`src/rtl/vga_pixel_sink_if.sv`:
```
// Pixel-sink bus: coordinates out to drawing units,
// composited colour in, DAC/sync out to the display.
interface vga_pixel_sink_if;
  logic [7:0]  RGBIn;
  logic [10:0] pixelX;
  logic [10:0] pixelY;
  logic        startOfFrame;
  logic [3:0]  oVGA_R;
  logic [3:0]  oVGA_G;
  logic [3:0]  oVGA_B;
  logic        oVGA_HS;
  logic        oVGA_VS;
  logic        oVGA_BLANK_N;

  modport master (
    input  RGBIn,
    output pixelX, pixelY, startOfFrame,
    output oVGA_R, oVGA_G, oVGA_B,
    output oVGA_HS, oVGA_VS, oVGA_BLANK_N
  );

  modport slave (
    output RGBIn,
    input  pixelX, pixelY, startOfFrame,
    input  oVGA_R, oVGA_G, oVGA_B,
    input  oVGA_HS, oVGA_VS, oVGA_BLANK_N
  );
endinterface

```
`src/rtl/vga_pixel_sink.sv`:
```
// VGA raster generator and display-side pixel sink:
// counts, sync/blank alignment, RRRGGGBB to 4:4:4 expansion.
module vga_pixel_sink #(
  parameter int H_ACTIVE   = 640,
  parameter int H_FP       = 16,
  parameter int H_SYNC     = 96,
  parameter int H_BP       = 48,
  parameter int V_ACTIVE   = 480,
  parameter int V_FP       = 10,
  parameter int V_SYNC     = 2,
  parameter int V_BP       = 33,
  parameter int PIPE_DELAY = 2
) (
  input  logic              clk,
  input  logic              resetN,
  vga_pixel_sink_if.master  bus
);

  localparam int H_TOTAL = H_ACTIVE + H_FP + H_SYNC + H_BP;
  localparam int V_TOTAL = V_ACTIVE + V_FP + V_SYNC + V_BP;

  logic [10:0] r_hcnt;
  logic [10:0] r_vcnt;
  logic        r_run;
  logic        r_sof;

  logic [10:0] w_hnext;
  logic [10:0] w_vnext;
  logic        w_hwrap;
  logic        w_vwrap;
  logic        w_active;
  logic        w_hs_n;
  logic        w_vs_n;

  logic [PIPE_DELAY-1:0] r_act_d;
  logic [PIPE_DELAY-1:0] r_hs_d;
  logic [PIPE_DELAY-1:0] r_vs_d;

  logic [3:0] r_r;
  logic [3:0] r_g;
  logic [3:0] r_b;
  logic       r_hs;
  logic       r_vs;
  logic       r_blank_n;

  assign w_hwrap = (r_hcnt == 11'(H_TOTAL - 1));
  assign w_vwrap = (r_vcnt == 11'(V_TOTAL - 1));

  // First edge after reset holds (0,0) so startOfFrame can pulse there.
  always_comb begin
    w_hnext = r_hcnt;
    w_vnext = r_vcnt;
    if (r_run) begin
      w_hnext = w_hwrap ? 11'd0 : r_hcnt + 11'd1;
      if (w_hwrap)
        w_vnext = w_vwrap ? 11'd0 : r_vcnt + 11'd1;
    end
  end

  assign w_active = (r_hcnt < 11'(H_ACTIVE))
                 && (r_vcnt < 11'(V_ACTIVE));
  assign w_hs_n = !((r_hcnt >= 11'(H_ACTIVE + H_FP))
               && (r_hcnt < 11'(H_ACTIVE + H_FP + H_SYNC)));
  assign w_vs_n = !((r_vcnt >= 11'(V_ACTIVE + V_FP))
               && (r_vcnt < 11'(V_ACTIVE + V_FP + V_SYNC)));

  always_ff @(posedge clk or negedge resetN) begin
    if (!resetN) begin
      r_hcnt <= '0;
      r_vcnt <= '0;
      r_run  <= 1'b0;
      r_sof  <= 1'b0;
    end else begin
      r_hcnt <= w_hnext;
      r_vcnt <= w_vnext;
      r_run  <= 1'b1;
      r_sof  <= (w_hnext == 11'd0) && (w_vnext == 11'd0);
    end
  end

  // Decode is ignored during the hold edge so (0,0) is emitted once.
  always_ff @(posedge clk or negedge resetN) begin
    if (!resetN) begin
      r_act_d <= '0;
      r_hs_d  <= '1;
      r_vs_d  <= '1;
    end else begin
      r_act_d[0] <= r_run & w_active;
      r_hs_d[0]  <= ~r_run | w_hs_n;
      r_vs_d[0]  <= ~r_run | w_vs_n;
      for (int i = 1; i < PIPE_DELAY; i++) begin
        r_act_d[i] <= r_act_d[i-1];
        r_hs_d[i]  <= r_hs_d[i-1];
        r_vs_d[i]  <= r_vs_d[i-1];
      end
    end
  end

  always_ff @(posedge clk or negedge resetN) begin
    if (!resetN) begin
      r_r       <= '0;
      r_g       <= '0;
      r_b       <= '0;
      r_hs      <= 1'b1;
      r_vs      <= 1'b1;
      r_blank_n <= 1'b0;
    end else begin
      r_hs      <= r_hs_d[PIPE_DELAY-1];
      r_vs      <= r_vs_d[PIPE_DELAY-1];
      r_blank_n <= r_act_d[PIPE_DELAY-1];
      if (r_act_d[PIPE_DELAY-1]) begin
        r_r <= {bus.RGBIn[7:5], bus.RGBIn[7]};
        r_g <= {bus.RGBIn[4:2], bus.RGBIn[4]};
        r_b <= {bus.RGBIn[1:0], bus.RGBIn[1:0]};
      end else begin
        r_r <= '0;
        r_g <= '0;
        r_b <= '0;
      end
    end
  end

  assign bus.pixelX       = r_hcnt;
  assign bus.pixelY       = r_vcnt;
  assign bus.startOfFrame = r_sof;
  assign bus.oVGA_R       = r_r;
  assign bus.oVGA_G       = r_g;
  assign bus.oVGA_B       = r_b;
  assign bus.oVGA_HS      = r_hs;
  assign bus.oVGA_VS      = r_vs;
  assign bus.oVGA_BLANK_N = r_blank_n;

endmodule
```
`src/flat_wrapper.sv`:
```
// flat-port wrapper written by rule: the top's interface ports become plain ports
module vga_pixel_sink_flat 
#(
  parameter int H_ACTIVE   = 640,
  parameter int H_FP       = 16,
  parameter int H_SYNC     = 96,
  parameter int H_BP       = 48,
  parameter int V_ACTIVE   = 480,
  parameter int V_FP       = 10,
  parameter int V_SYNC     = 2,
  parameter int V_BP       = 33,
  parameter int PIPE_DELAY = 2
)
  (clk, resetN, bus_RGBIn, bus_pixelX, bus_pixelY, bus_startOfFrame, bus_oVGA_R, bus_oVGA_G, bus_oVGA_B, bus_oVGA_HS, bus_oVGA_VS, bus_oVGA_BLANK_N);
  vga_pixel_sink_if bus_i ();
  input  logic clk;
  input  logic resetN;
  input wire logic [$bits(bus_i.RGBIn)-1:0] bus_RGBIn;
  output wire logic [$bits(bus_i.pixelX)-1:0] bus_pixelX;
  output wire logic [$bits(bus_i.pixelY)-1:0] bus_pixelY;
  output wire logic [$bits(bus_i.startOfFrame)-1:0] bus_startOfFrame;
  output wire logic [$bits(bus_i.oVGA_R)-1:0] bus_oVGA_R;
  output wire logic [$bits(bus_i.oVGA_G)-1:0] bus_oVGA_G;
  output wire logic [$bits(bus_i.oVGA_B)-1:0] bus_oVGA_B;
  output wire logic [$bits(bus_i.oVGA_HS)-1:0] bus_oVGA_HS;
  output wire logic [$bits(bus_i.oVGA_VS)-1:0] bus_oVGA_VS;
  output wire logic [$bits(bus_i.oVGA_BLANK_N)-1:0] bus_oVGA_BLANK_N;
  assign bus_i.RGBIn = bus_RGBIn;
  assign bus_pixelX = bus_i.pixelX;
  assign bus_pixelY = bus_i.pixelY;
  assign bus_startOfFrame = bus_i.startOfFrame;
  assign bus_oVGA_R = bus_i.oVGA_R;
  assign bus_oVGA_G = bus_i.oVGA_G;
  assign bus_oVGA_B = bus_i.oVGA_B;
  assign bus_oVGA_HS = bus_i.oVGA_HS;
  assign bus_oVGA_VS = bus_i.oVGA_VS;
  assign bus_oVGA_BLANK_N = bus_i.oVGA_BLANK_N;
  vga_pixel_sink #(.H_ACTIVE(H_ACTIVE), .H_FP(H_FP), .H_SYNC(H_SYNC), .H_BP(H_BP), .V_ACTIVE(V_ACTIVE), .V_FP(V_FP), .V_SYNC(V_SYNC), .V_BP(V_BP), .PIPE_DELAY(PIPE_DELAY)) u_core (.clk(clk), .resetN(resetN), .bus(bus_i));
endmodule
```
`config.mk`:
```
export PLATFORM = ihp-sg13g2
export DESIGN_NAME = vga_pixel_sink_flat
export DESIGN_NICKNAME = d
export VERILOG_FILES = /design/src/rtl/vga_pixel_sink_if.sv /design/src/rtl/vga_pixel_sink.sv /design/src/flat_wrapper.sv
export SDC_FILE = /design/constraint.sdc
export NUM_CORES = 1
export LEC_CHECK = 0
export ABC_AREA = 1
export BUFFER_PORTS_ARGS = -buffer_cell sg13g2_buf_2
export CORE_MARGIN = 22
export CORE_UTILIZATION = 30
export CTS_BUF_LIST = sg13g2_buf_8
export CTS_CLUSTER_DIAMETER = 80
export DETAILED_ROUTE_END_ITERATION = 16
export PLACE_DENSITY = 0.55
export SYNTH_ARGS = -nofsm -noshare
export SYNTH_HDL_FRONTEND = slang
export SYNTH_SLANG_ARGS = --single-unit
```
`constraint.sdc`:
```
create_clock -name clk -period 1.9 [get_ports clk]
set_clock_uncertainty 0.2 [all_clocks]
set_input_delay 0.285 -clock clk [delete_from_list [all_inputs] [get_ports clk]]
set_output_delay 0.285 -clock clk [all_outputs]
set_load 0.1 [all_outputs]
```
==> impl_metrics.env, run 1 <==
export IMPL_outcome="complete, but fails checks"
export IMPL_violations="negative hold slack"
export IMPL_synth_top_area_share_pct=55.85
export IMPL_swShare_pct=28.89
export IMPL_rows=28
export IMPL_power_switching_mw=0.7153
export IMPL_leakage_nw=459.9
export IMPL_num_io_pins=48
export IMPL_arrival_ns=1.44
export IMPL_worst_ir_drop_vdd_v=0.004236
export IMPL_drc=0
export IMPL_antenna_cells=0
export IMPL_synth_seq_cells=41
export IMPL_tightest_slew_ns=0.2386
export IMPL_fin_crit_sh_pct=83.86
export IMPL_first_pass_iters=4
export IMPL_port_buffers=47
export IMPL_cap_violations=0
export IMPL_drv_fanout=0
export IMPL_synth_compound_area_share_pct=0.5045
export IMPL_end_kind="register"
export IMPL_synth_comb_area_leader="simple AND/OR/NAND/NOR gates"
export IMPL_finalSetupViolCount=0
export IMPL_syn_num_nets=253
export IMPL_ant_nets=0
export IMPL_synth_area_um2=3596
export IMPL_fin_setup_tns_ns=0
export IMPL_crit_fanout=7
export IMPL_drt_wl_total_mm=6.769
export IMPL_dieWidth_um=153.5
export IMPL_nNetsFinal=320
export IMPL_die_y_um=153.5
export IMPL_first_global_vias=1712
export IMPL_dp_hpwl_mm=5.403
export IMPL_crit_type="register to register"
export IMPL_hold_viol=1
export IMPL_ys_top_cells_by_count="nand2_1 (63), inv_1 (47), dfrbpq_1 (41), nor2_1 (23), nand3_1 (16)"
export IMPL_vias=1615
export IMPL_ys_flop_type="dfrbpq_1"
export IMPL_cts_buffers=9
export IMPL_syn_to_final_growth_pct=21.49
export IMPL_slew_headroom_pct=90.49
export IMPL_grtUsageTotal_pct=4.119
export IMPL_seq_area_frac_synth_pct=55.85
export IMPL_synth_distinct_cells=22
export IMPL_syn_inst=243
export IMPL_combPwrFrac_pct=22.2
export IMPL_syn_area_per_cell_um2=14.80
export IMPL_wl_per_cell_um=21.49
export IMPL_cts_tree="done"
export IMPL_pwr_share_seq_pct=54.0
export IMPL_cts_sinks=41
export IMPL_synth_xor_area_share_pct=2.422
export IMPL_grt_pass1_wl_mm=10.71
export IMPL_cts_path_max_buffers=2
export IMPL_cts_resized=0
export IMPL_die_area_um2=23560
export IMPL_pwr_density_cell_nw_per_um2=566.7
export IMPL_antenna_found_initial=0
export IMPL_drt_iter0_markers=74
export IMPL_core_area_um2=11530
export IMPL_pwr_share_clk_pct=23.9
export IMPL_num_tap_cells=0
export IMPL_fin_crit_ns=1.593
export IMPL_synth_area_mux_share_pct=0
export IMPL_postLayoutCellArea_um2=4369
export IMPL_overflow=0
export IMPL_place_area_um2=4053
export IMPL_max_freq_ghz=0.6276
export IMPL_drive_gt1_share_pct=22.22
export IMPL_synthSimpleGateAreaFrac_pct=32.49
export IMPL_maxSlewViolCount=0
export IMPL_cp_start_kind="register"
export IMPL_yosysTopAreaCell="dfrbpq_1"
export IMPL_path_clk_slew_ns=0.03
export IMPL_hold_slack_ns=-0.003315
export IMPL_ys_warnings_count=1
export IMPL_synth_area_top_cells="dfrbpq_1 (56%), nand2_1 (13%), inv_1 (7.1%)"
export IMPL_hold_class="register to register"
export IMPL_cp_required_ns=1.75
export IMPL_synth_most_common_cell="nand2_1"
export IMPL_rsz0062_at_grt="no"
export IMPL_initial_utilization_pct=31.18
export IMPL_clk_latency_ns=0.17
export IMPL_internal_power_mw=1.760
export IMPL_cts_root_buf="buf_8"
export IMPL_htree_num_levels=3
export IMPL_grt_max_degree=9
export IMPL_place_congestion=0.5540
export IMPL_via_per_inst=5.127
[placed cells by master (no fill, tap or decap)]
master,n
inv_2,1
xor2_1,2
nand3_1,16
nand2_1,63
buf_2,48
nor3_2,2
nor2b_1,5
nor2_2,5
nand2b_1,5
tiehi,1
nor4_1,2
xnor2_1,4
and3_1,1
dfrbpq_1,41
nor3_1,7
nand4_1,5
buf_8,9
nand2_2,5
dlygate4sd3_1,4
inv_1,54
nor2_1,23
a21oi_1,2
and4_1,1
buf_1,9
[worst max-delay path: stages (launching register included)]
cell	delay, ns
dfrbpq_1	0.23
nand2_2	0.10
nor2_2	0.13
nand2_2	0.09
nor2_2	0.15
buf_1	0.14
nand3_1	0.11
nand3_1	0.08
nand2_1	0.06
nor2_1	0.06
nand2_1	0.07
nor3_2	0.06
[logic make-up (layout without fill, tap and decap cells)]
| kind of cell | count (synthesis) | count (layout) |
|---|---|---|
| xor gates and xnor gates | 6 | 6 |
| buffers and inverters | 53 | 125 |
| DFF | 41 | 41 |
| and+or+nand+nor | 140 | 140 |
| other | 1 | 1 |
| AOI/OAI and AO/OA | 2 | 2 |
[layout make-up]
class,instances,area [um2]
Clock buffer,9,212.3
Timing Repair Buffer,61,566.1
Multi-Input combinational cell,148,1274
Sequential cell,41,2009
Tie cell,1,7.258
Fill cell,776,7163
Clock inverter,7,38.10
Inverter,48,263.1
[power by group through the flow]
stage,Clock [mW],Combinational (mW),Sequential (mW)
floorplan,0,0.156,1.62
global placement,0,0.558,1.35
detailed placement,0,0.556,1.35
CTS,0.609,0.559,1.34
global route,0.633,0.592,1.35
finish,0.591,0.549,1.34
[registers in the layout, summed over array words and instances, names as in the netlist]
register / count
u_core.bus.oVGA_G: 3
u_core.r_act_d: 2
u_core.bus.oVGA_HS: 1
u_core.bus.pixelX: 11
u_core.r_hs_d: 2
u_core.bus.pixelY: 11
u_core.bus.oVGA_B: 2
u_core.r_vs_d: 2
u_core.bus.startOfFrame: 1
u_core.bus.oVGA_R: 3
u_core.bus.oVGA_BLANK_N: 1
u_core.r_run: 1
u_core.bus.oVGA_VS: 1
[per-layer routing]
| metal | vias up | track usage [%] | part of all wire (%) | wire length (um) |
|---|---|---|---|---|
| Metal1 | 902 | - | - | - |
| Metal4 | 0 | 0 | 1.2 | 84 |
| Metal5 | - | 0 | 0 | 0 |
| Metal3 | 18 | 7.251 | 49 | 3332 |
| Metal2 | 695 | 9.452 | 50 | 3352 |
[path summary, 6_finish.rpt]
| path | start | end | slack, ns | cells past startpoint |
|---|---|---|---|---|
| worst max register to register | u_core.bus.pixelX[0] | u_core.bus.startOfFrame | 0.31 | 11 |
| worst min-delay path | u_core.r_vs_d[1] | u_core.bus.oVGA_VS | -0.003 | 0 |
| max in group asynchronous | resetN | u_core.bus.pixelY[0] | 0.91 | 3 |
| min in group asynchronous | resetN | u_core.bus.pixelX[8] | 0.14 | 1 |
| worst max-delay path | u_core.bus.pixelX[0] | u_core.bus.startOfFrame | 0.31 | 11 |
| worst min register to register | u_core.r_vs_d[1] | u_core.bus.oVGA_VS | -0.003 | 0 |
[metrics by stage]
| step | power, mW | hold slack [ns] | setup slack (ns) | std cells | util [%] |
|---|---|---|---|---|---|
| 2_1_floorplan | 1.776 | -0.01642 | 0.1127 | 243 | - |
| 3_3_place_gp | 1.904 | -0.01631 | 0.3419 | 295 | 35.15 |
| 3_5_place_dp | 1.903 | -0.01578 | 0.3136 | 295 | 35.15 |
| 4_1_cts | 2.504 | 0.0005677 | 0.3027 | 315 | 37.89 |
| 5_1_grt | 2.570 | 0.005624 | 0.2013 | 315 | 37.89 |
| 6_report | 2.476 | -0.003315 | 0.3066 | 315 | 37.89 |
[timing repair]
action,CTS,global route
setup endpoints to repair,0,0
setup buffers,0,0
hold buffers,4,0
endpoints found under the hold margin,4,0
Note: power is estimated with default switching activity, not from simulation.
==> run 2: changes to the inputs <==
ABC_AREA = 0   (was 1)
PLACE_DENSITY = 0.57   (was 0.55)
clock period = 1.3 ns   (was 1.9 ns; I/O delays follow)
==> impl_metrics.env, run 2 <==
export IMPL_synth_seq_cells=41
export IMPL_crit_buf_inv=3
export IMPL_crit_chain="nand2b_1, nor4_2, buf_2, buf_1, buf_8, a221oi_1, or4_1, nor4_2"
export IMPL_r2r_slack_ns=-0.21
export IMPL_port_buffers=47
export IMPL_first_pass_iters=4
export IMPL_crit_path_frequent_cell="nor4_2"
export IMPL_syn_num_nets=197
export IMPL_setup_slack_ns=-0.2116
export IMPL_critical_path_max_stage_delay_ns=0.23
export IMPL_yosysTopAreaCell="dfrbpq_1"
export IMPL_swShare_pct=27.97
export IMPL_hold_class="register to register"
export IMPL_combPwrFrac_pct=24.2
export IMPL_place_area_um2=4449
export IMPL_pwr_share_seq_pct=52.3
export IMPL_pwr_density_cell_nw_per_um2=731.7
export IMPL_cts_root_buf="buf_8"
export IMPL_fin_crit_sh_pct=116.3
export IMPL_syn_inst=187
export IMPL_hold_end="u_core.bus.oVGA_BLANK_N"
export IMPL_fin_crit_ns=1.512
export IMPL_cp_start_kind="register"
export IMPL_nNetsFinal=334
export IMPL_grt_pass1_wl_mm=12.39
export IMPL_via_per_inst=5.565
export IMPL_outcome="complete, but fails checks"
export IMPL_synth_most_common_cell="dfrbpq_1"
export IMPL_drive_gt1_share_pct=32.52
export IMPL_ys_warnings_count=1
export IMPL_reg2reg_to="u_core.bus.startOfFrame"
export IMPL_drc=0
export IMPL_htree_num_levels=3
export IMPL_hp_start="u_core.r_act_d[1]"
export IMPL_mostFrequentLayoutCells="buf_1 (61), buf_2 (59), dfrbpq_1 (21)"
export IMPL_leakage_nw=437.5
export IMPL_synth_area_um2=3573
export IMPL_whs_path_depth=0
export IMPL_crit_type="register to register"
export IMPL_drt_wl_total_mm=7.994
export IMPL_ys_top_cells_by_count="dfrbpq_1 (41), and2_1 (14), nand2_1 (13), xnor2_1 (13), o21ai_1 (10)"
export IMPL_grtUsageTotal_pct=4.730
export IMPL_maxSlewViolCount=0
export IMPL_antenna_found_initial=0
export IMPL_cts_path_max_buffers=2
export IMPL_die_y_um=153.1
export IMPL_postLayoutCellArea_um2=5046
export IMPL_cap_violations=0
export IMPL_ant_nets=0
export IMPL_syn_area_per_cell_um2=19.10
export IMPL_max_freq_ghz=0.6615
export IMPL_cts_tree="done"
export IMPL_drv_fanout=0
export IMPL_place_congestion=0.5651
export IMPL_die_area_um2=23450
export IMPL_worst_ir_drop_vdd_v=0.01075
export IMPL_vias=1831
export IMPL_worst_r2r_cell_count=8
export IMPL_core_area_um2=11530
export IMPL_clk_latency_ns=0.17
export IMPL_ys_flop_type="dfrbpq_1"
export IMPL_worst_path_stages=8
export IMPL_fin_total_pwr_mw=3.692
export IMPL_antenna_cells=0
export IMPL_dieWidth_um=153.1
export IMPL_synth_distinct_cells=31
export IMPL_cts_sinks=41
export IMPL_internal_power_mw=2.659
export IMPL_slew_headroom_pct=91.02
export IMPL_power_switching_mw=1.033
export IMPL_pwr_share_clk_pct=23.5
export IMPL_initial_utilization_pct=30.98
export IMPL_wl_per_cell_um=24.30
export IMPL_cp_top_family="simple AND/OR/NAND/NOR gates"
export IMPL_synth_top_area_share_pct=56.22
export IMPL_num_io_pins=48
export IMPL_seq_area_frac_synth_pct=56.22
export IMPL_crit_fanout=6
export IMPL_dp_hpwl_mm=5.972
export IMPL_fin_util_pct=43.75
export IMPL_path_clk_slew_ns=0.03
export IMPL_synth_area_top_cells="dfrbpq_1 (56%), xnor2_1 (5.3%), and2_1 (3.6%)"
export IMPL_rsz0062_at_grt="yes"
export IMPL_first_global_vias=1918
export IMPL_tightest_slew_ns=0.2251
export IMPL_cp_required_ns=1.13
export IMPL_final_common_cell="buf_1"
export IMPL_cts_buffers=9
export IMPL_finalSetupViolCount=11
export IMPL_hold_viol=0
export IMPL_syn_to_final_growth_pct=41.24
export IMPL_end_kind="register"
export IMPL_arrival_ns=1.34
export IMPL_num_tap_cells=0
export IMPL_violations="negative setup slack"
export IMPL_grt_max_degree=9
export IMPL_regToRegStartpoint="u_core.bus.pixelX[10]"
export IMPL_slowest_stage="or4_1"
export IMPL_overflow=0
export IMPL_drt_iter0_markers=74
export IMPL_rows=28
==> run 2: changes by cell type after synthesis, sizes merged, moves of 7 or more <==
cell | before | now
and2 | 0 | 14
buf | 5 | 12
inv | 48 | 8
nand2 | 68 | 14
nand3 | 16 | 6
nor2 | 28 | 9
o21ai | 0 | 10
xnor2 | 4 | 13
==> run 2: per-layer routing <==
| metal | vias to the layer above | global-route usage [%] | routed length [um] |
|---|---|---|---|
| Metal1 | 954 | - | - |
| Metal2 | 844 | 11.54 | 4057 |
| Metal3 | 33 | 7.806 | 3774 |
| Metal4 | 0 | 0 | 163 |
| Metal5 | - | 0 | 0 |
==> run 2: cell type report <==
type | count | area, um2
sequential | 41 | 2045
clock buffer | 9 | 212.3
inverter | 8 | 43.55
timing repair buffer | 138 | 1299
tie | 1 | 7.258
clock inverter | 7 | 38.10
fill | 712 | 6486
multi-input combinational | 125 | 1401
==> run 2: what timing repair did <==
action / in CTS / in global routing
pin swaps: 4 / 2
setup buffers: 5 / 5
cloned: 0 / 0
endpoints found under the hold margin: 13 / 0
hold buffers: 13 / 0
setup endpoints to repair: 9 / 17
resized for setup: 7 / 14
==> run 2: stage by stage <==
stage          hold slack, ns  std cells  TNS [ns]  worst slack [ns]
3_5_place_dp         -0.01578        295   -0.9328           -0.1912
4_1_cts              0.003688        329   -0.9529           -0.1669
2_1_floorplan        -0.01642        187    -1.971           -0.3823
6_report             0.002834        329   -0.8461           -0.2116
5_1_grt               0.01005        329    -1.831           -0.2952
3_3_place_gp         -0.01550        295   -0.7380           -0.1585
==> run 2: cells by family (layout without fill, tap and decap cells) <==
logic type	after synthesis	after routing	share of synthesized area, %
flops	41	41	56.22
xor+xnor	19	19	7.720
simple gates	79	79	21.94
mux	4	4	2.032
other cells	1	1	0.2032
buf+inv	20	162	5.384
compound gates	23	23	6.498
==> run 2: worst max path at each step <==
stage	from	end	slack, ns
after floorplan	u_core.bus.pixelX[8]	u_core.bus.startOfFrame	-0.38
after CTS	u_core.r_run	u_core.bus.startOfFrame	-0.17
after global placement	u_core.bus.pixelX[2]	u_core.bus.startOfFrame	-0.16
after global routing	u_core.bus.pixelX[10]	u_core.bus.startOfFrame	-0.30
after detailed placement	u_core.r_run	u_core.bus.startOfFrame	-0.19
final	u_core.bus.pixelX[10]	u_core.bus.startOfFrame	-0.21
==> run 2: power groups by stage <==
stage          logic, mW  clock network (mW)  registers, mW
4_1_cts            0.864               0.890           1.93
3_3_place_gp       0.836                   0           1.95
2_1_floorplan      0.165                   0           2.40
3_5_place_dp       0.843                   0           1.95
6_report           0.894               0.867           1.93
5_1_grt            0.941               0.938           1.94
==> run 3: changes to the inputs <==
CTS_BUF_LIST = not set   (was sg13g2_buf_8)
==> impl_metrics.env, run 3 (synthesis results as in run 2) <==
export IMPL_hold_viol=0
export IMPL_clk_latency_ns=0.24
export IMPL_hold_end="u_core.r_vs_d[1]"
export IMPL_violations="negative setup slack"
export IMPL_cap_violations=0
export IMPL_grtUsageTotal_pct=4.743
export IMPL_worst_r2r_cell_count=7
export IMPL_max_freq_ghz=0.6676
export IMPL_reg2reg_to="u_core.bus.startOfFrame"
export IMPL_die_area_um2=23450
export IMPL_regToRegStartpoint="u_core.r_run"
export IMPL_dieWidth_um=153.1
export IMPL_crit_fanout=7
export IMPL_cts_buffers=9
export IMPL_die_y_um=153.1
export IMPL_fin_setup_tns_ns=-0.8174
export IMPL_cts_path_max_buffers=2
export IMPL_via_per_inst=5.538
export IMPL_grt_pass1_wl_mm=12.40
export IMPL_slew_headroom_pct=90.83
export IMPL_mostFrequentLayoutCells="buf_2 (61), buf_1 (56), dfrbpq_1 (21)"
export IMPL_worst_ir_drop_vdd_v=0.01037
export IMPL_arrival_ns=1.39
export IMPL_num_tap_cells=0
export IMPL_rsz0062_at_grt="yes"
export IMPL_first_pass_iters=4
export IMPL_wl_per_cell_um=24.28
export IMPL_metal3_length_mm=3.851
export IMPL_htree_num_levels=3
export IMPL_hp_start="u_core.r_vs_d[0]"
export IMPL_leakage_nw=438.6
export IMPL_cp_required_ns=1.19
export IMPL_dp_hpwl_mm=5.972
export IMPL_finalSetupViolCount=10
export IMPL_fin_util_pct=43.46
export IMPL_path_clk_slew_ns=0.04
export IMPL_ant_nets=0
export IMPL_drt_wl_total_mm=7.988
export IMPL_syn_to_final_growth_pct=40.27
export IMPL_drt_iter0_markers=73
export IMPL_overflow=0
export IMPL_drive_gt1_share_pct=34.65
export IMPL_whs_path_depth=0
export IMPL_drc=0
export IMPL_initial_utilization_pct=30.98
export IMPL_fin_crit_sh_pct=115.2
export IMPL_maxSlewViolCount=0
export IMPL_first_global_vias=1922
export IMPL_outcome="complete, but fails checks"
export IMPL_drv_fanout=0
export IMPL_cts_root_buf="buf_4"
export IMPL_antenna_cells=0
export IMPL_drt_metal2_wl_mm=3.973
export IMPL_r2r_slack_ns=-0.20
export IMPL_place_congestion=0.5651
export IMPL_pre_cts_slack_ns=-0.1912
export IMPL_metal4_length_um=163
export IMPL_num_io_pins=48
export IMPL_setup_slack_ns=-0.1979
export IMPL_core_area_um2=11530
export IMPL_grt_max_degree=9
export IMPL_cts_tree="done"
export IMPL_pwr_density_cell_nw_per_um2=679.8
export IMPL_hold_class="register to register"
export IMPL_antenna_found_initial=0
export IMPL_cp_start_kind="register"
export IMPL_final_common_cell="buf_2"
export IMPL_cts_sinks=41
export IMPL_rows=28
export IMPL_tightest_slew_ns=0.2299
export IMPL_crit_type="register to register"
export IMPL_port_buffers=47
export IMPL_fin_crit_ns=1.498
export IMPL_vias=1822
export IMPL_end_kind="register"
export IMPL_nNetsFinal=334
## run 3: cell types whose count changed in the layout (fill, tap and decap cells not counted)
| cell | previous run | this run |
|---|---|---|
| dlygate4sd3_1 | 13 | 12 |
| buf_8 | 13 | 6 |
| buf_1 | 61 | 56 |
| a21oi_1 | 5 | 4 |
| a21oi_2 | 1 | 2 |
| buf_4 | 1 | 12 |
| buf_2 | 59 | 61 |
## run 3: how the worst max path moves through the flow
stage	from	to	slack (ns)	cells past startpoint
after detailed placement	u_core.r_run	u_core.bus.startOfFrame	-0.19	7
final	u_core.r_run	u_core.bus.startOfFrame	-0.20	7
after global routing	u_core.r_run	u_core.bus.startOfFrame	-0.27	7
after CTS	u_core.r_run	u_core.bus.startOfFrame	-0.17	7
after floorplan	u_core.bus.pixelX[8]	u_core.bus.startOfFrame	-0.38	8
after global placement	u_core.bus.pixelX[2]	u_core.bus.startOfFrame	-0.16	7
## run 3: where the power goes
part	total [mW]	internal, mW	switching [mW]
clock	0.576	0.270	0.305
sequential	1.92	1.89	0.0361
combinational	0.906	0.250	0.656
total	3.41	2.41	0.997
## run 3: timing repair
item / 4_1_cts / 5_1_grt
resized for setup: 13 / 20
setup buffers: 5 / 8
hold buffers: 12 / 0
pin swaps: 4 / 5
endpoints found under the setup margin: 13 / 21
endpoints found under the hold margin: 13 / 0
## run 3: per-stage QoR
step	instances	power [mW]	hold slack, ns	area [um2]
2_1_floorplan	187	2.567	-0.01642	3634
3_3_place_gp	295	2.782	-0.01550	4449
3_5_place_dp	295	2.792	-0.01578	4449
4_1_cts	328	3.400	0.001978	4904
5_1_grt	329	3.535	0.004047	5011
6_report	329	3.407	0.002012	5011
## run 3: metal layers
metal / global-route usage [%] / share of wire (%)
Metal2: 11.33 / 50
Metal5: 0 / 0
Metal4: 0 / 2.0
Metal3: 8.014 / 48
## run 3: cell type report
class	count	area [um2]
Clock buffer	9	130.6
Multi-Input combinational cell	125	1406
Timing Repair Buffer	138	1341
Fill cell	714	6521
Clock inverter	7	38.10
Inverter	8	43.55
Sequential cell	41	2045
Tie cell	1	7.258
## run 3: critical path: stages, from the launching register on
cell      delay, ns
dfrbpq_1       0.19
and4_1         0.18
and3_2         0.19
buf_1          0.09
nand4_1        0.12
mux2_1         0.17
o21ai_1        0.08
nor4_2         0.15
